===== config.mk =====
export PLATFORM = ihp-sg13g2
export DESIGN_NAME = switch_allocator
export DESIGN_NICKNAME = d
export VERILOG_FILES = /design/src/rtl/noc_params_pkg.sv /design/src/rtl/rr_arbiter_upd.sv /design/src/rtl/switch_allocator.sv
export SDC_FILE = /design/constraint.sdc
export NUM_CORES = 1
export LEC_CHECK = 0
export ABC_CLOCK_PERIOD_IN_PS = 3600
export BUFFER_PORTS_ARGS = -buffer_cell sg13g2_buf_2
export CAP_MARGIN = 10
export CORE_MARGIN = 20
export CORE_UTILIZATION = 35
export DETAILED_ROUTE_END_ITERATION = 6
export GPL_TIMING_DRIVEN = 0
export SLEW_MARGIN = 0
export SYNTH_ARGS = -nofsm -noshare
export SYNTH_HDL_FRONTEND = slang
export SYNTH_SLANG_ARGS = --single-unit

===== constraint.sdc =====
create_clock -name clk -period 3.6 [get_ports clk]
set_clock_uncertainty 0.05 [all_clocks]
set_input_delay 0.36 -clock clk [delete_from_list [all_inputs] [get_ports clk]]
set_output_delay 0.36 -clock clk [all_outputs]
set_load 0.005 [all_outputs]

===== src/rtl/noc_params_pkg.sv =====
// Router-wide parameters shared by the allocator and its neighbours.
package noc_params_pkg;

    localparam int PORT_NUM  = 5;
    localparam int VC_NUM    = 2;
    localparam int PORT_SIZE = $clog2(PORT_NUM);
    localparam int VC_SIZE   = (VC_NUM > 1) ? $clog2(VC_NUM) : 1;

    typedef enum logic [PORT_SIZE-1:0] {
        LOCAL,
        NORTH,
        SOUTH,
        WEST,
        EAST
    } port_t;

endpackage


===== src/rtl/rr_arbiter_upd.sv =====
// Round-robin arbiter whose priority pointer moves only when the caller
// confirms that the grant was actually used (update_en).
module rr_arbiter_upd #(
    parameter int  N  = 2,
    localparam int IW = (N > 1) ? $clog2(N) : 1
) (
    input  logic          clk,
    input  logic          rst,
    input  logic [N-1:0]  req,
    input  logic          update_en,
    output logic [N-1:0]  gnt,
    output logic [IW-1:0] gnt_idx,
    output logic          gnt_any
);

    logic [IW-1:0] ptr;

    // Pick the first requester at or after the pointer, wrapping around.
    always_comb begin : arb_comb
        int k;
        k       = 0;
        gnt     = '0;
        gnt_idx = '0;
        gnt_any = 1'b0;
        for (int i = 0; i < N; i++) begin
            k = int'(ptr) + i;
            if (k >= N) k = k - N;
            if (!gnt_any && req[k]) begin
                gnt_any = 1'b1;
                gnt[k]  = 1'b1;
                gnt_idx = IW'(k);
            end
        end
    end

    // Winner drops to lowest priority, but only for grants that were used.
    always_ff @(posedge clk or posedge rst) begin
        if (rst) begin
            ptr <= '0;
        end else if (update_en && gnt_any) begin
            ptr <= (int'(gnt_idx) == N - 1) ? '0 : gnt_idx + 1'b1;
        end
    end

endmodule


===== src/rtl/switch_allocator.sv =====
// Separable input-first switch allocator with per-output wormhole locking.
// Stage 1 picks one VC per input, stage 2 picks one input per output.
module switch_allocator #(
    parameter int  PORT_NUM  = noc_params_pkg::PORT_NUM,
    parameter int  VC_NUM    = noc_params_pkg::VC_NUM,
    localparam int PORT_SIZE = $clog2(PORT_NUM),
    localparam int VC_SIZE   = (VC_NUM > 1) ? $clog2(VC_NUM) : 1
) (
    input  logic                                        clk,
    input  logic                                        rst,
    input  logic [PORT_NUM-1:0][VC_NUM-1:0]                request_i,
    input  logic [PORT_NUM-1:0][VC_NUM-1:0][PORT_SIZE-1:0] out_port_i,
    input  logic [PORT_NUM-1:0][VC_NUM-1:0]                tail_i,
    output logic [PORT_NUM-1:0]                         in_grant_o,
    output logic [PORT_NUM-1:0][VC_SIZE-1:0]            in_vc_o,
    output logic [PORT_NUM-1:0]                         xbar_valid_o,
    output logic [PORT_NUM-1:0][PORT_SIZE-1:0]          xbar_sel_o
);

    // Per-output packet lock and its owner (input, VC).
    logic [PORT_NUM-1:0]  lock_q;
    logic [PORT_SIZE-1:0] owner_p_q [PORT_NUM];
    logic [VC_SIZE-1:0]   owner_v_q [PORT_NUM];

    logic [VC_NUM-1:0]    elig      [PORT_NUM];
    logic [VC_NUM-1:0]    s1_gnt    [PORT_NUM];
    logic [VC_SIZE-1:0]   s1_idx    [PORT_NUM];
    logic [PORT_NUM-1:0]  s1_any;
    logic [PORT_SIZE-1:0] cand_port [PORT_NUM];

    logic [PORT_NUM-1:0]  s2_req    [PORT_NUM];
    logic [PORT_NUM-1:0]  s2_gnt    [PORT_NUM];
    logic [PORT_SIZE-1:0] s2_idx    [PORT_NUM];
    logic [PORT_NUM-1:0]  s2_any;

    logic [PORT_NUM-1:0]  in_grant;

    // A VC may compete only for a legal output that is free or already its own.
    always_comb begin
        for (int p = 0; p < PORT_NUM; p++) begin
            for (int v = 0; v < VC_NUM; v++) begin
                elig[p][v] = 1'b0;
                if (request_i[p][v] && (int'(out_port_i[p][v]) < PORT_NUM)) begin
                    elig[p][v] = !lock_q[out_port_i[p][v]] ||
                                 ((owner_p_q[out_port_i[p][v]] == PORT_SIZE'(p)) &&
                                  (owner_v_q[out_port_i[p][v]] == VC_SIZE'(v)));
                end
            end
        end
    end

    for (genvar p = 0; p < PORT_NUM; p++) begin : g_stage1
        rr_arbiter_upd #(.N(VC_NUM)) u_vc_arb (
            .clk       (clk),
            .rst       (rst),
            .req       (elig[p]),
            .update_en (in_grant[p]),
            .gnt       (s1_gnt[p]),
            .gnt_idx   (s1_idx[p]),
            .gnt_any   (s1_any[p])
        );
    end

    // Route each input's stage-1 winner to the output it targets.
    always_comb begin
        for (int p = 0; p < PORT_NUM; p++) begin
            cand_port[p] = '0;
            for (int v = 0; v < VC_NUM; v++) begin
                if (s1_gnt[p][v]) cand_port[p] = cand_port[p] | out_port_i[p][v];
            end
        end
        for (int o = 0; o < PORT_NUM; o++) begin
            for (int p = 0; p < PORT_NUM; p++) begin
                s2_req[o][p] = s1_any[p] && (cand_port[p] == PORT_SIZE'(o));
            end
        end
    end

    // A locked output only ever sees its owner's request, so the arbiter
    // simply passes it through; its pointer moves only on unlocked grants.
    for (genvar o = 0; o < PORT_NUM; o++) begin : g_stage2
        rr_arbiter_upd #(.N(PORT_NUM)) u_in_arb (
            .clk       (clk),
            .rst       (rst),
            .req       (s2_req[o]),
            .update_en (!lock_q[o]),
            .gnt       (s2_gnt[o]),
            .gnt_idx   (s2_idx[o]),
            .gnt_any   (s2_any[o])
        );
    end

    // Collect per-input grants and drive dequeue and crossbar selects.
    always_comb begin
        in_grant = '0;
        for (int o = 0; o < PORT_NUM; o++) begin
            in_grant = in_grant | s2_gnt[o];
        end
        for (int p = 0; p < PORT_NUM; p++) begin
            in_vc_o[p] = in_grant[p] ? s1_idx[p] : '0;
        end
        for (int o = 0; o < PORT_NUM; o++) begin
            xbar_sel_o[o] = s2_idx[o];
        end
        in_grant_o   = in_grant;
        xbar_valid_o = s2_any;
    end

    // Head/body grants lock the output to the sender; a tail grant releases it.
    always_ff @(posedge clk or posedge rst) begin
        if (rst) begin
            lock_q <= '0;
            for (int o = 0; o < PORT_NUM; o++) begin
                owner_p_q[o] <= '0;
                owner_v_q[o] <= '0;
            end
        end else begin
            for (int o = 0; o < PORT_NUM; o++) begin
                if (s2_any[o]) begin
                    if (tail_i[s2_idx[o]][s1_idx[s2_idx[o]]]) begin
                        lock_q[o] <= 1'b0;
                    end else begin
                        lock_q[o]    <= 1'b1;
                        owner_p_q[o] <= s2_idx[o];
                        owner_v_q[o] <= s1_idx[s2_idx[o]];
                    end
                end
            end
        end
    end

endmodule


# ---- Word level (Yosys, flattened, before mapping)
# Cells that the tools add are included.
dict set report totals {
  ff_bits 45
  input_bits 52
  word_cells 984
  out_inout_bits 30
}
dict set report op_classes {
  n_lt_le_gt_ge 150
  n_addsub 70
  bitwise 59
  mux 470
  eq_ne 33
  n_reduce_logical 177
}
# op count
set op_table {}
lappend op_table {{$ge 32x1->1 const B} 35}
lappend op_table {{$mux 32} 35}
lappend op_table {{$lt 32x5->1 const B} 25}
lappend op_table {{$ge 32x4->1 const B} 20}
lappend op_table {{$sub 32x4->32 const B} 20}
lappend op_table {{$lt 32x3->1 const B} 10}
lappend op_table {{$mux 1} 235}
lappend op_table {{$mux 3} 60}
lappend op_table {{$ge 32x3->1 const B} 5}
lappend op_table {{$sub 32x3->32 const B} 5}
lappend op_table {{$bmux 1 s3} 50}
lappend op_table {{$mux 5} 25}
lappend op_table {{$or 5x5->5} 24}
lappend op_table {{$logic_and 1x1->1} 115}
lappend op_table {{$bmux 3 s3} 10}
lappend op_table {{$demux 1 s3} 25}
lappend op_table {{$ge 4x4->1 const B} 15}
lappend op_table {{$lt 3x4->1 const B} 15}
lappend op_table {{$not 3->4} 15}
lappend op_table {{$eq 3x2->1 const B} 14}
lappend op_table {{$add 3x2->4 const B} 10}
lappend op_table {{$logic_not 1->1} 40}
lappend op_table {{$eq 3x3->1 const B} 12}
lappend op_table {{$bmux 2 s3} 5}
lappend op_table {{20 further kinds} 134}

# ---- Depth between registers and ports, before layout
# Gate-level depths: netlist (run 1).
dict set report logic_depth {
  word_depth 44
  mapped_depth 25
  ltp_nobuf 16
}

# ---- Modules after synthesis
# From an unflattened synthesis (run 1), not the netlist that was laid out.
dict set report unflattened {
  cells_unflattened 1360
  area_unflattened_um2 15272.7
}
# module seq_area_each_um2 instances area_per_inst_um2 cells_per_inst
set by_module_without_submodules {}
lappend by_module_without_submodules {{rr_arbiter_upd (g_stage2[0].u_in_arb ...)} 147.0 5 1832.2 171}
lappend by_module_without_submodules {switch_allocator 1224.7 1 5458.5 450}
lappend by_module_without_submodules {{rr_arbiter_upd (g_stage1[0].u_vc_arb ...)} 49.0 5 130.6 11}

# ---- Worst setup path before layout (run 1)
# No wires, ideal clock.
dict set report synth_path {
  kind {input port to output port}
  startpoint {input out_port_i[18] (netlist bit)}
  endpoint {output in_grant_o[1]}
  cell_stages 22
  setup_slack_ps 445
  path_buffers 7
  required_ps 3190
  arrival_ps 2745
  path_cell_list {buf_2 > nor2_1 > and2_1 > a221oi_1 > buf_4 > a221oi_1 > buf_4 > a221oi_1 > a21o_1 > a221oi_1 > o21ai_1 > nand3_1 > buf_4 > mux2_1 > a221oi_1 > buf_4 > inv_1 > a22oi_1 > and4_1 > buf_2 > inv_1 > buf_1}
}
dict set report synth_via {
  elab_chain_len 40
  elab_cells_between_ends 227
  cone_classes {order compare: 1; eq/ne: 5; mux: 141; bitwise: 28; reduce/logical: 52}
}
# item line
set synth_rtl {}
lappend synth_rtl {{from (decl)} switch_allocator.sv:12} ;# input logic [PORT_NUM-1:0][VC_NUM-1:0][PORT_SIZE-1:0] out_port_i,
lappend synth_rtl {{$not 3->4 (implied by the code)} {switch_allocator.sv:45, switch_allocator.sv:46}}
lappend synth_rtl {{$bmux 3 s3 / $bmux 1 s3 (equally long branches)} {switch_allocator.sv:45, switch_allocator.sv:46}}
lappend synth_rtl {{$mux 3 (implied by the code) / $mux 1 (equally long branches) (2 in a row)} {switch_allocator.sv:45, switch_allocator.sv:46}}
lappend synth_rtl {{$eq 3x2->1 / $not 1->1 (equally long branches)} {switch_allocator.sv:45, switch_allocator.sv:46}}
lappend synth_rtl {{$logic_and 1x1->1} switch_allocator.sv:45} ;# ((owner_p_q[out_port_i[p][v]] == PORT_SIZE'(p)) &&
lappend synth_rtl {{$logic_or 1x1->1} switch_allocator.sv:44} ;# elig[p][v] = !lock_q[out_port_i[p][v]] ||
lappend synth_rtl {{$mux 1} switch_allocator.sv:43} ;# if (request_i[p][v] && (int'(out_port_i[p][v]) < PORT_NUM)) begin
lappend synth_rtl {{$mux 1 (implied by the code) (3 in a row)} rr_arbiter_upd.sv:28} ;# if (!gnt_any && req[k]) begin
lappend synth_rtl {{[... 19 more ...]} -}
lappend synth_rtl {{$logic_not 1->1} rr_arbiter_upd.sv:28}
lappend synth_rtl {{$logic_and 1x1->1} rr_arbiter_upd.sv:28}
lappend synth_rtl {{$mux 1} rr_arbiter_upd.sv:28}
lappend synth_rtl {{$logic_not 1->1} rr_arbiter_upd.sv:28}
lappend synth_rtl {{$logic_and 1x1->1} rr_arbiter_upd.sv:28}
lappend synth_rtl {{$mux 5} rr_arbiter_upd.sv:28}
lappend synth_rtl {{$or 5x5->5 (3 in a row)} switch_allocator.sv:97} ;# in_grant = in_grant | s2_gnt[o];
lappend synth_rtl {{$or 5x5->5 (*)} switch_allocator.sv:97}
lappend synth_rtl {{to (decl)} switch_allocator.sv:14} ;# output logic [PORT_NUM-1:0] in_grant_o,
# Mark *: on every way between the ends. The rest lies on a longest branch, timed or not. The select of a mux whose other input is x is not followed.

==> reports/results.ini, run 1 <==
[run_status]
run_status=finished, violations left
failed_checks=negative setup slack

[yosys]
synth-compound-area-share_pct=23.7
synth_comb_area_leader=simple AND/OR/NAND/NOR gates
synth.avg_cell_area_um2=11.0
post_synth_instance_area_mm2=0.0186
netlist_top_cells_count=buf_1 (158), nand2_1 (149), nor2_1 (146), o21ai_1 (127), a21oi_1 (107)
synth-xor-area-share_pct=0.234
synth.lib_cells_used.distinct=39
synth_top_cell_area_share_pct=11.8
yosysTopAreaCell=dfrbpq_1
yosys-mux-area-fraction_pct=4.01
synth_simple_gate_area_share_pct=43.7
synth-warning-count=1
synth.net_count=1752
most_numerous_cell_in_the_yosys_netlist=buf_1
synthesis.instances=1700
yosys_register_bits=45
synth_ff_type=dfrbpq_1
post_synth_main_area_contributors=dfrbpq_1 (12%), o21ai_1 (6.2%), buf_1 (6.2%)
synth.yosys.seq_area_share_pct=11.8

[final_layout]
finalInstanceArea_mm2=0.0228
num-nets-final=2126
n_antenna_cell=0
seq_area_mm2=0.00222
finalCoreUtilization_pct=43.7
n_fill_cell=3421
post_route_cells_drive_above_1_share_pct=19.5
number_of_standard_cells_in_the_layout_taps_in_and_fillers_out=2075
syn_to_final_growth_pct=22.6
multi_input_comb_area_mm2=0.0138

[route]
metal2Wirelength_mm=29.6
vias_per_cell=7.16
drt_iter0_drcs=1461
wl_mm=66.3
wl_per_cell_um=32.0
drt_drc_violations_left=0
route.metal3.wl_mm=27.3
via_count=14900
metal4_length_mm=9.20
ant_nets=0
drt_first_pass_iters=5

[floorplan]
design.core.area_mm2=0.0523
io_pins=82
placement_rows=60
die_x_um=271
well_tap_count=0
die-height_um=271
initial_utilization_pct=35.6
design.die.area_mm2=0.0733

[clock_network]
clock_path_buffers=2
clk_pin_slew_ns=0.04
h-tree-depth=3
clock_sinks=45
cts_tree=built
numCtsBuffers=9
clock_latency_ns=0.18
clockRootBuffer=buf_8

[placed_design]
gpl.final_weighted_congestion=0.574
port_buffers=59
placed_cells_incl_taps=1838
placed_cell_area_mm2=0.0197
dpl.hpwl_mm=51.0

[critical_path]
r2r.worst_path.cells=34
worst_path_largest_cell_delay_ns=0.28
critPathMostFrequentCell=buf_2
slowest_stage=and4_2
worstSetupPathType=register to primary output
critPathTopFamily=buffers and inverters
critical_path.endpoint_type=primary output
worst-path-max-fanout=8
critical_path.startpoint_type=register
critical_path_buf_inv_count=11
crit_arrival_ns=3.41
critical_path_cell_count=25
worst_ep_required_time_ns=3.19

[sta]
min_period_over_period_pct=106
max_slew_margin_pct=84.7
final-hold-violation-count=0
setup_viol=14
timing.hold.ws_ns=0.312
final_critical_path_setup_slack_ns=-0.218
slew_viol_final=0
fmax_mhz=262
fanout_violations=0
max_slew.worst_pin.slew_ns=0.385
post_layout_min_period_ns=3.82
grt_setup_unrepaired=true

[global_routing]
wire_length_of_the_first_global_routing_pass_mm=94.7
gr-total-overflow=0
gr-usage-all-layers_pct=11.2
grt_pass1_vias=13100
grt_antenna_before_repair=0
grt_start_max_net_pins=9

[power_and_ir_drop]
worst_ir_drop_on_vdd_mv=9.47
clock_power_share_pct=3.4
power-per-cell-area_mw_per_mm2=435
share_seq_of_total_power_pct=11.3
cellInternalPower_mw=5.02
swShare_pct=49.4
total_leakage_power_nw=1950
combinationalPowerShare_pct=85.3
net_switching_power_mw=4.91

[flow_run]
drv.max_cap_violation_count=0

[min_path]
timing.hold.worst_path_depth=1
worst_hold_path_type=register to register

timing repair:
item / in CTS / in global routing
hold buffers: 0 / 0
pin swaps: 82 / 107
setup buffers: 154 / 113
setup endpoints to repair: 59 / 35
resized for setup: 158 / 77
flip-flops by register name, indices dropped and copies added, names as in the netlist:
register               cells
g_stage2.u_in_arb.ptr     15
g_stage1.u_vc_arb.ptr      5
owner_v_q                  5
lock_q                     5
owner_p_q                 15
power by group through the flow:
stage	combinational [mW]	clock [mW]	sequential [mW]
2_1_floorplan	4.99	0	1.10
3_3_place_gp	6.79	0	1.12
3_5_place_dp	7.03	0	1.12
4_1_cts	7.73	0.339	1.12
5_1_grt	9.03	0.356	1.14
6_report	8.47	0.337	1.13
layout make-up:
cell class	instances	area share, %
clock inverter	3	0.0715
clock buffer	9	0.929
timing repair buffer	394	15.9
buffer	237	10.8
sequential	45	9.72
inverter	85	2.22
multi-input combinational	1302	60.3
cell usage in the layout (no fill, tap or decap), types with 7 or more instances in the layout:
cell,count
nor2_2,19
nor2b_1,27
buf_1,384
or4_1,17
or2_1,16
buf_2,162
nor4_2,30
buf_8,61
and4_1,21
nand3_1,96
o21ai_1,127
nand2_2,8
nor3_2,17
nor3_1,41
and4_2,7
and3_1,33
a21oi_1,88
nand4_1,47
or3_1,20
buf_4,28
dfrbpq_1,36
nor2b_2,15
a22oi_1,48
nor2_1,135
nand2_1,142
a221oi_1,71
a21o_1,49
and2_1,67
mux2_1,37
nand2b_1,52
nor4_1,16
a21oi_2,26
inv_1,79
dfrbpq_2,9
nand3b_1,16
metal layers:
metal / global-route usage [%] / share of wire [%] / vias to the layer above
Metal4: 1.90 / 14 / 35
Metal2: 27.7 / 45 / 6889
Metal5: 0 / 0.32 / -
Metal3: 16.6 / 41 / 1200
Metal1: - / - / 6736
metrics by stage:
step / TNS (ns) / setup WS [ns] / total power, mW
5_1_grt: -3.81 / -0.313 / 10.5
4_1_cts: -0.288 / -0.0833 / 9.19
2_1_floorplan: 0 / 0.445 / 6.09
3_5_place_dp: -18.99 / -0.813 / 8.14
3_3_place_gp: -2.86 / -0.363 / 7.90
6_report: -1.59 / -0.218 / 9.93
cell families (layout without fill, tap and decap cells):
group / Yosys count / in the layout
and+or+nand+nor: 850 / 850
AOI/OAI and AO/OA: 410 / 410
buffers and inverters: 353 / 728
DFF: 45 / 45
muxes: 39 / 39
xor gates and xnor gates: 3 / 3
final timing paths:
kind	startpoint	end	slack (ns)
worst max-delay path	owner_p_q[14]	in_vc_o[1]	-0.22
worst min-delay path	g_stage1[0].u_vc_arb.ptr	g_stage1[0].u_vc_arb.ptr	0.31
worst max register to register	owner_p_q[14]	g_stage2[4].u_in_arb.ptr[2]	-0.07
worst min register to register	g_stage1[0].u_vc_arb.ptr	g_stage1[0].u_vc_arb.ptr	0.31
max in group asynchronous	rst	g_stage2[1].u_in_arb.ptr[2]	2.39
min in group asynchronous	rst	g_stage1[1].u_vc_arb.ptr	0.65
Power figures use the tool's default switching activity.
==> run 2, diff against run 1 <==
Settings changed: CORE_MARGIN 20 to default, REMOVE_ABC_BUFFERS from default to 1.
==> run 2 against run 1 <==
Effect of this change:
- the run still ends with negative setup slack unresolved
- largest power group unchanged
- fmax up 3.9%
- sequential cell count unchanged
- combinational power down 11%
- largest cell class unchanged
- global-route usage down 0.31 points
- critical path type unchanged
- worst setup slack better by 0.14 ns
- sequential power up 12%
- critical path depth down 4
- routed wire length down 3.9%
- register-to-register slack better by 0.18 ns
- die area down 3.7%
- cell count down 6.6%
- sequential share of layout area up 0.98 points
==> reports/results.ini, run 2 (synthesized netlist as in run 1, its figures left out) <==
[final_layout]
finalInstanceArea_mm2=0.0210  ; -8.1%
seq_area_mm2=0.00225  ; +1.2%
post_route_cells_drive_above_1_share_pct=18.7  ; -0.79 points
layout_top_registers=g_stage2.u_in_arb.ptr x15, owner_p_q x15
n_fill_cell=3435  ; +0.41%
syn_to_final_growth_pct=12.7
num-nets-final=1989  ; -6.4%
layout.cells.most_common_list=buf_1 (304), buf_2 (149), nand2_1 (145)
layout_commonest_cell=buf_1
multi_input_comb_area_mm2=0.0137  ; -0.58%
n_antenna_cell=0  ; unchanged

[clock_network]
clock_sinks=45  ; unchanged
clk_pin_slew_ns=0.03  ; about the same
numCtsBuffers=9  ; unchanged
clock_latency_ns=0.19  ; about the same
clock_path_buffers=2  ; unchanged
cts_tree=built
clockRootBuffer=buf_8
h-tree-depth=3  ; unchanged

[global_routing]
grt_antenna_before_repair=0  ; unchanged
grt_start_max_net_pins=9  ; unchanged
gr-total-overflow=0  ; unchanged
grt_pass1_vias=12400  ; -5.9%
wire_length_of_the_first_global_routing_pass_mm=88.7  ; -6.4%
gr-usage-all-layers_pct=10.9  ; -0.31 points

[placed_design]
dp_worst_setup_slack_ns=-1.46  ; -0.649 ns
port_buffers=81  ; +37%
placed_cell_area_mm2=0.0176  ; -11%
dpl.hpwl_mm=47.6  ; -6.7%
gpl.final_weighted_congestion=0.570  ; -0.59%

[critical_path]
slowest_stage=and4_2
critical_path.startpoint=owner_v_q[2]
setup.reg_to_reg.worst_slack_ns=0.11  ; +0.18 ns
r2r_start=owner_v_q[2]
worst-path-max-fanout=6  ; -2
rr_endpoint=owner_v_q[1]
critical_path.startpoint_type=register
critical_path.endpoint_type=primary output
worstSetupPathType=register to primary output
r2r.worst_path.cells=22  ; -35%
critPathMostFrequentCell=buf_2
worst_path_largest_cell_delay_ns=0.29  ; about the same
worst_ep_required_time_ns=3.19  ; about the same
crit_arrival_ns=3.26  ; -0.15 ns
crit_path_cell_trace=nor2b_2, nand3_1, a221oi_1, a221oi_1, buf_2, buf_8, and3_2, a21o_1, mux4_1, a22oi_1, buf_2, buf_1, and4_1, o21ai_1, nand3_1, nor2_2, buf_8, a22oi_1, and4_2, nor2_2, buf_2

[sta]
grt_setup_unrepaired=true
slew_viol_final=0  ; unchanged
fmax_mhz=272  ; +3.9%
max_slew.worst_pin.slew_ns=0.442  ; +0.0569 ns
final_critical_path_setup_slack_ns=-0.0746  ; +0.143 ns
min_period_over_period_pct=102  ; -4.0 points
setup-tns-final_ns=-0.215  ; +1.38 ns
fanout_violations=0  ; unchanged
setup_viol=4  ; -10
final-hold-violation-count=0  ; unchanged
post_layout_min_period_ns=3.67  ; -0.143 ns
timing.hold.ws_ns=0.276  ; -0.0362 ns
max_slew_margin_pct=82.4  ; -2.3 points

[flow_run]
drv.max_cap_violation_count=0  ; unchanged

[floorplan]
placement_rows=60  ; unchanged
die-height_um=266  ; -1.8%
design.die.area_mm2=0.0706  ; -3.7%
initial_utilization_pct=35.6  ; unchanged
io_pins=82  ; unchanged
design.core.area_mm2=0.0523  ; unchanged
well_tap_count=0  ; unchanged
die_x_um=266  ; -1.8%

[route]
via_count=14600  ; -2.0%
wl_mm=63.7  ; -3.9%
ant_nets=0  ; unchanged
drt_first_pass_iters=7  ; +2
vias_per_cell=7.52  ; +5.0%
wl_per_cell_um=32.9  ; +2.8%
drt_iter0_drcs=1829  ; +25%
drt_drc_violations_left=0  ; unchanged

[min_path]
min_from=owner_v_q[3]
holdPathEnd=owner_v_q[3]
timing.hold.worst_path_depth=2  ; +1
worst_hold_path_type=register to register

[run_status]
failed_checks=negative setup slack
run_status=finished, violations left

[power_and_ir_drop]
power_mw=9.12  ; -8.2%
worst_ir_drop_on_vdd_mv=14.3  ; +51%
total_leakage_power_nw=2040  ; +4.9%
power-per-cell-area_mw_per_mm2=434  ; -0.16%

[run 2: repair_timing]
action / 4_1_cts / 5_1_grt
setup buffers: 148 / 153
hold buffers: 0 / 0
pin swaps: 74 / 118
gates resized for setup: 86 / 122
endpoints found under the setup margin: 73 / 37
cloned: 0 / 0
[run 2: power breakdown]
| part | internal [mW] | switching [mW] | total (mW) |
|---|---|---|---|
| logic | 3.15 | 4.36 | 7.51 |
| registers | 1.08 | 0.182 | 1.26 |
| clock network | 0.186 | 0.150 | 0.338 |
[run 2: how the worst max path moves through the flow]
stage	to	slack [ns]	cells after the start
after floorplan	in_vc_o[2]	-0.03	15
after global placement	in_vc_o[1]	-1.47	17
after detailed placement	in_vc_o[1]	-1.46	18
after CTS	in_vc_o[1]	-0.009	18
after global routing	in_vc_o[2]	-0.18	18
final	in_vc_o[1]	-0.07	21
[run 2: worst max-delay path: cells and delay by family, from the launching register on]
kind | cells | cell delay [ns]
AOI/OAI and AO/OA | 6 | 0.93
and+or+nand+nor | 8 | 1.05
DFF | 1 | 0.22
muxes | 1 | 0.22
buffers and inverters | 6 | 0.65
[run 2: final cells by class]
class | count | share of cell area [%]
clock inverter | 3 | 0.0778
timing repair buffer | 494 | 20.6
multi-input combinational | 1302 | 65.2
sequential | 45 | 10.7
inverter | 85 | 2.41
clock buffer | 9 | 1.01
[run 2: metrics by stage]
step	std cells	util [%]
3_5_place_dp	1631	33.7
6_report	1938	40.2
3_3_place_gp	1513	32.1
4_1_cts	1788	37.0
5_1_grt	1938	40.2
2_1_floorplan	1432	-
[run 2: layer usage]
layer   up-vias  GRT usage, %  wire length, um
Metal5        -         0.118              505
Metal4       64          2.11            10200
Metal3     1381          17.0            26900
Metal2     6673          25.4            26200
Metal1     6452             -                -
==> run 3, diff against run 2 <==
Settings changed: ABC_AREA from default to 1, ABC_CLOCK_PERIOD_IN_PS 3600 to 3500, BUFFER_PORTS_ARGS -buffer_cell sg13g2_buf_2 to default, DONT_BUFFER_PORTS from default to 1.
Clock period 3.6 ns to 3.5 ns, I/O delays scaled along.
==> run 3 against run 2 <==
Effect of this change:
- the run still ends with negative setup slack unresolved
- first-iteration DRC count decreased by 48%
- cell count decreased by 18%
- global-route usage decreased by 1.3 points
- sequential share of layout area increased by 3.6 points
- sequential cell count unchanged
- die area decreased by 24%
- routed wire length decreased by 35%
- via count decreased by 30%
- register-to-register slack got worse by 0.36 ns
- hold slack got worse by 0.0048 ns
- area after synthesis decreased by 27%
==> reports/results.ini, run 3 <==
[critical_path]
worst_path_largest_cell_delay_ns=0.32  ; +0.03 ns
crit_arrival_ns=3.36  ; +0.10 ns
critical_path.startpoint_type=register
worst_ep_required_time_ns=3.10  ; -0.09 ns
slowest_stage=nand4_1
worstSetupPathType=register to primary output
worst-path-max-fanout=7  ; +1
setup.reg_to_reg.worst_slack_ns=-0.25  ; -0.36 ns
critical_path.endpoint_type=primary output
critPathTopFamily=simple AND/OR/NAND/NOR gates
critical_path_buf_inv_count=6  ; unchanged
critPathMostFrequentCell=nand2_2

[flow_run]
drv.max_cap_violation_count=0  ; unchanged

[final_layout]
post_route_cells_drive_above_1_share_pct=20.7  ; +2.0 points
finalCoreUtilization_pct=41.2  ; +1.1 points
syn_to_final_growth_pct=15.2
layout.cells.most_common_list=nand2_1 (262), buf_1 (184), inv_1 (173)
layout_top_registers=g_stage2.u_in_arb.ptr x15, owner_p_q x15
num-nets-final=1637  ; -18%
layout_commonest_cell=nand2_1
n_antenna_cell=0  ; unchanged

[placed_design]
dpl.hpwl_mm=32.5  ; -32%
gpl.final_weighted_congestion=0.544  ; -4.7%
port_buffers=0  ; -100%

[floorplan]
die-height_um=232  ; -13%
well_tap_count=0  ; unchanged
initial_utilization_pct=35.8  ; +0.15 points
io_pins=82  ; unchanged
die_x_um=232  ; -13%
design.core.area_mm2=0.0378  ; -28%
design.die.area_mm2=0.0537  ; -24%
placement_rows=51  ; -15%

[clock_network]
clk_pin_slew_ns=0.03  ; about the same
h-tree-depth=3  ; unchanged
clock_path_buffers=2  ; unchanged
clock_latency_ns=0.17  ; -0.02 ns
clock_sinks=45  ; unchanged
numCtsBuffers=9  ; unchanged
clockRootBuffer=buf_8
cts_tree=built
cts-hold-fix-buffers=0  ; unchanged

[route]
wl_mm=41.5  ; -35%
drt_drc_violations_left=0  ; unchanged
via_count=10200  ; -30%
drt_iter0_drcs=958  ; -48%
wl_per_cell_um=26.2  ; -20%
drt_first_pass_iters=4  ; -3
ant_nets=0  ; unchanged
vias_per_cell=6.42  ; -15%

[yosys]
synth-warning-count=1  ; unchanged
synth_top_cell_area_share_pct=16.6  ; +4.8 points
post_synth_main_area_contributors=nand2_1 (17%), dfrbpq_1 (16%), nand3_1 (10%)
netlist_top_cells_count=nand2_1 (310), inv_1 (199), nor2_1 (179), nand3_1 (151), o21ai_1 (97)
synth.yosys.seq_area_share_pct=16.3  ; +4.4 points
most_numerous_cell_in_the_yosys_netlist=nand2_1
synth.avg_cell_area_um2=9.64  ; -12%
synthesis.instances=1405  ; -17%
yosys_register_bits=45  ; unchanged
synth_ff_type=dfrbpq_1
post_synth_instance_area_mm2=0.0135  ; -27%
yosysTopAreaCell=nand2_1
synth.lib_cells_used.distinct=34  ; -13%

[sta]
final_critical_path_setup_slack_ns=-0.260  ; -0.186 ns
post_layout_min_period_ns=3.76
setup-tns-final_ns=-1.26  ; -1.04 ns
final-hold-violation-count=0  ; unchanged
fanout_violations=0  ; unchanged
fmax_mhz=266
slew_viol_final=0  ; unchanged
max_slew.worst_pin.slew_ns=0.579  ; +0.138 ns
setup_viol=8  ; +4
min_period_over_period_pct=107
grt_setup_unrepaired=true
max_slew_margin_pct=76.9  ; -5.5 points

[global_routing]
grt_antenna_before_repair=0  ; unchanged
grt_start_max_net_pins=10  ; +1
gr-usage-all-layers_pct=9.62  ; -1.3 points
grt_pass1_vias=8982  ; -27%
wire_length_of_the_first_global_routing_pass_mm=60.7  ; -32%
gr-total-overflow=0  ; unchanged

[run_status]
failed_checks=negative setup slack
run_status=finished, violations left

[min_path]
worst_hold_path_type=register to register

run 3: changes by cell type after synthesis, sizes merged, moves of 31 or more:
cell / previous run / this run
nand3: 96 / 151
inv: 85 / 223
and2: 73 / 9
nand2: 150 / 360
a221oi: 71 / 7
buf: 268 / 61
a21o: 50 / 4
and3: 35 / 4
nor2: 154 / 209
mux2: 37 / 1
nor4: 46 / 8
run 3: final cells by class:
type,instances,area (um2)
clock inverter,3,16.3
timing repair buffer,228,1990
clock buffer,9,212
sequential,45,2240
inverter,223,1350
fill,2594,22200
multi-input combinational,1078,9800
run 3: worst paths after layout:
kind	start	end	cells after the start
worst max-delay path	owner_p_q[6]	in_vc_o[2]	27
worst min-delay path	owner_v_q[1]	owner_v_q[1]	2
worst max register to register	owner_p_q[8]	g_stage2[0].u_in_arb.ptr[0]	36
worst min register to register	owner_v_q[1]	owner_v_q[1]	2
max in group asynchronous	rst	owner_p_q[4]	4
min in group asynchronous	rst	owner_p_q[9]	2
run 3: cell families (layout without fill, tap and decap cells):
group                     count (synthesis)  after routing  synth area share (%)
DFF                                      45             45                  16.3
buffers and inverters                   284            463                  14.7
xor gates and xnor gates                  3              3                 0.321
and+or+nand+nor                         846            848                  52.4
AOI/OAI and AO/OA                       226            226                  16.2
muxes                                     1              1                 0.134
run 3: through the flow:
stage	setup slack, ns	cell area [um2]	instances	hold slack (ns)
finish	-0.260	15600	1586	0.271
global route	-0.583	15600	1586	0.282
CTS	-0.286	14500	1498	0.267
global placement	-0.784	12800	1344	0.263
detailed placement	-0.890	13000	1367	0.271
floorplan	0.662	12800	1344	0.246
run 3: routing by layer:
metal / track usage, % / wire length, um / vias to the layer above
Metal5: 0 / 120 / -
Metal4: 0.421 / 4420 / 10
Metal3: 15.2 / 17800 / 614
Metal2: 23.8 / 19200 / 4670
Metal1: - / - / 4886
run 3: worst min-delay path: stages, from the launching register on:
cell and delay [ns]:
dfrbpq_2 0.20, nand2_1 0.04, nand2_1 0.04
run 3: repair_timing:
action / in CTS / in global routing
setup buffers: 125 / 98
pin swaps: 48 / 100
cloned: 1 / 1
setup endpoints to repair: 58 / 43
resized for setup: 86 / 119
Power of run 3 is left out: the tool's default activity adds up to more than one toggle a clock period on the data nets, which glitch-free logic cannot reach.
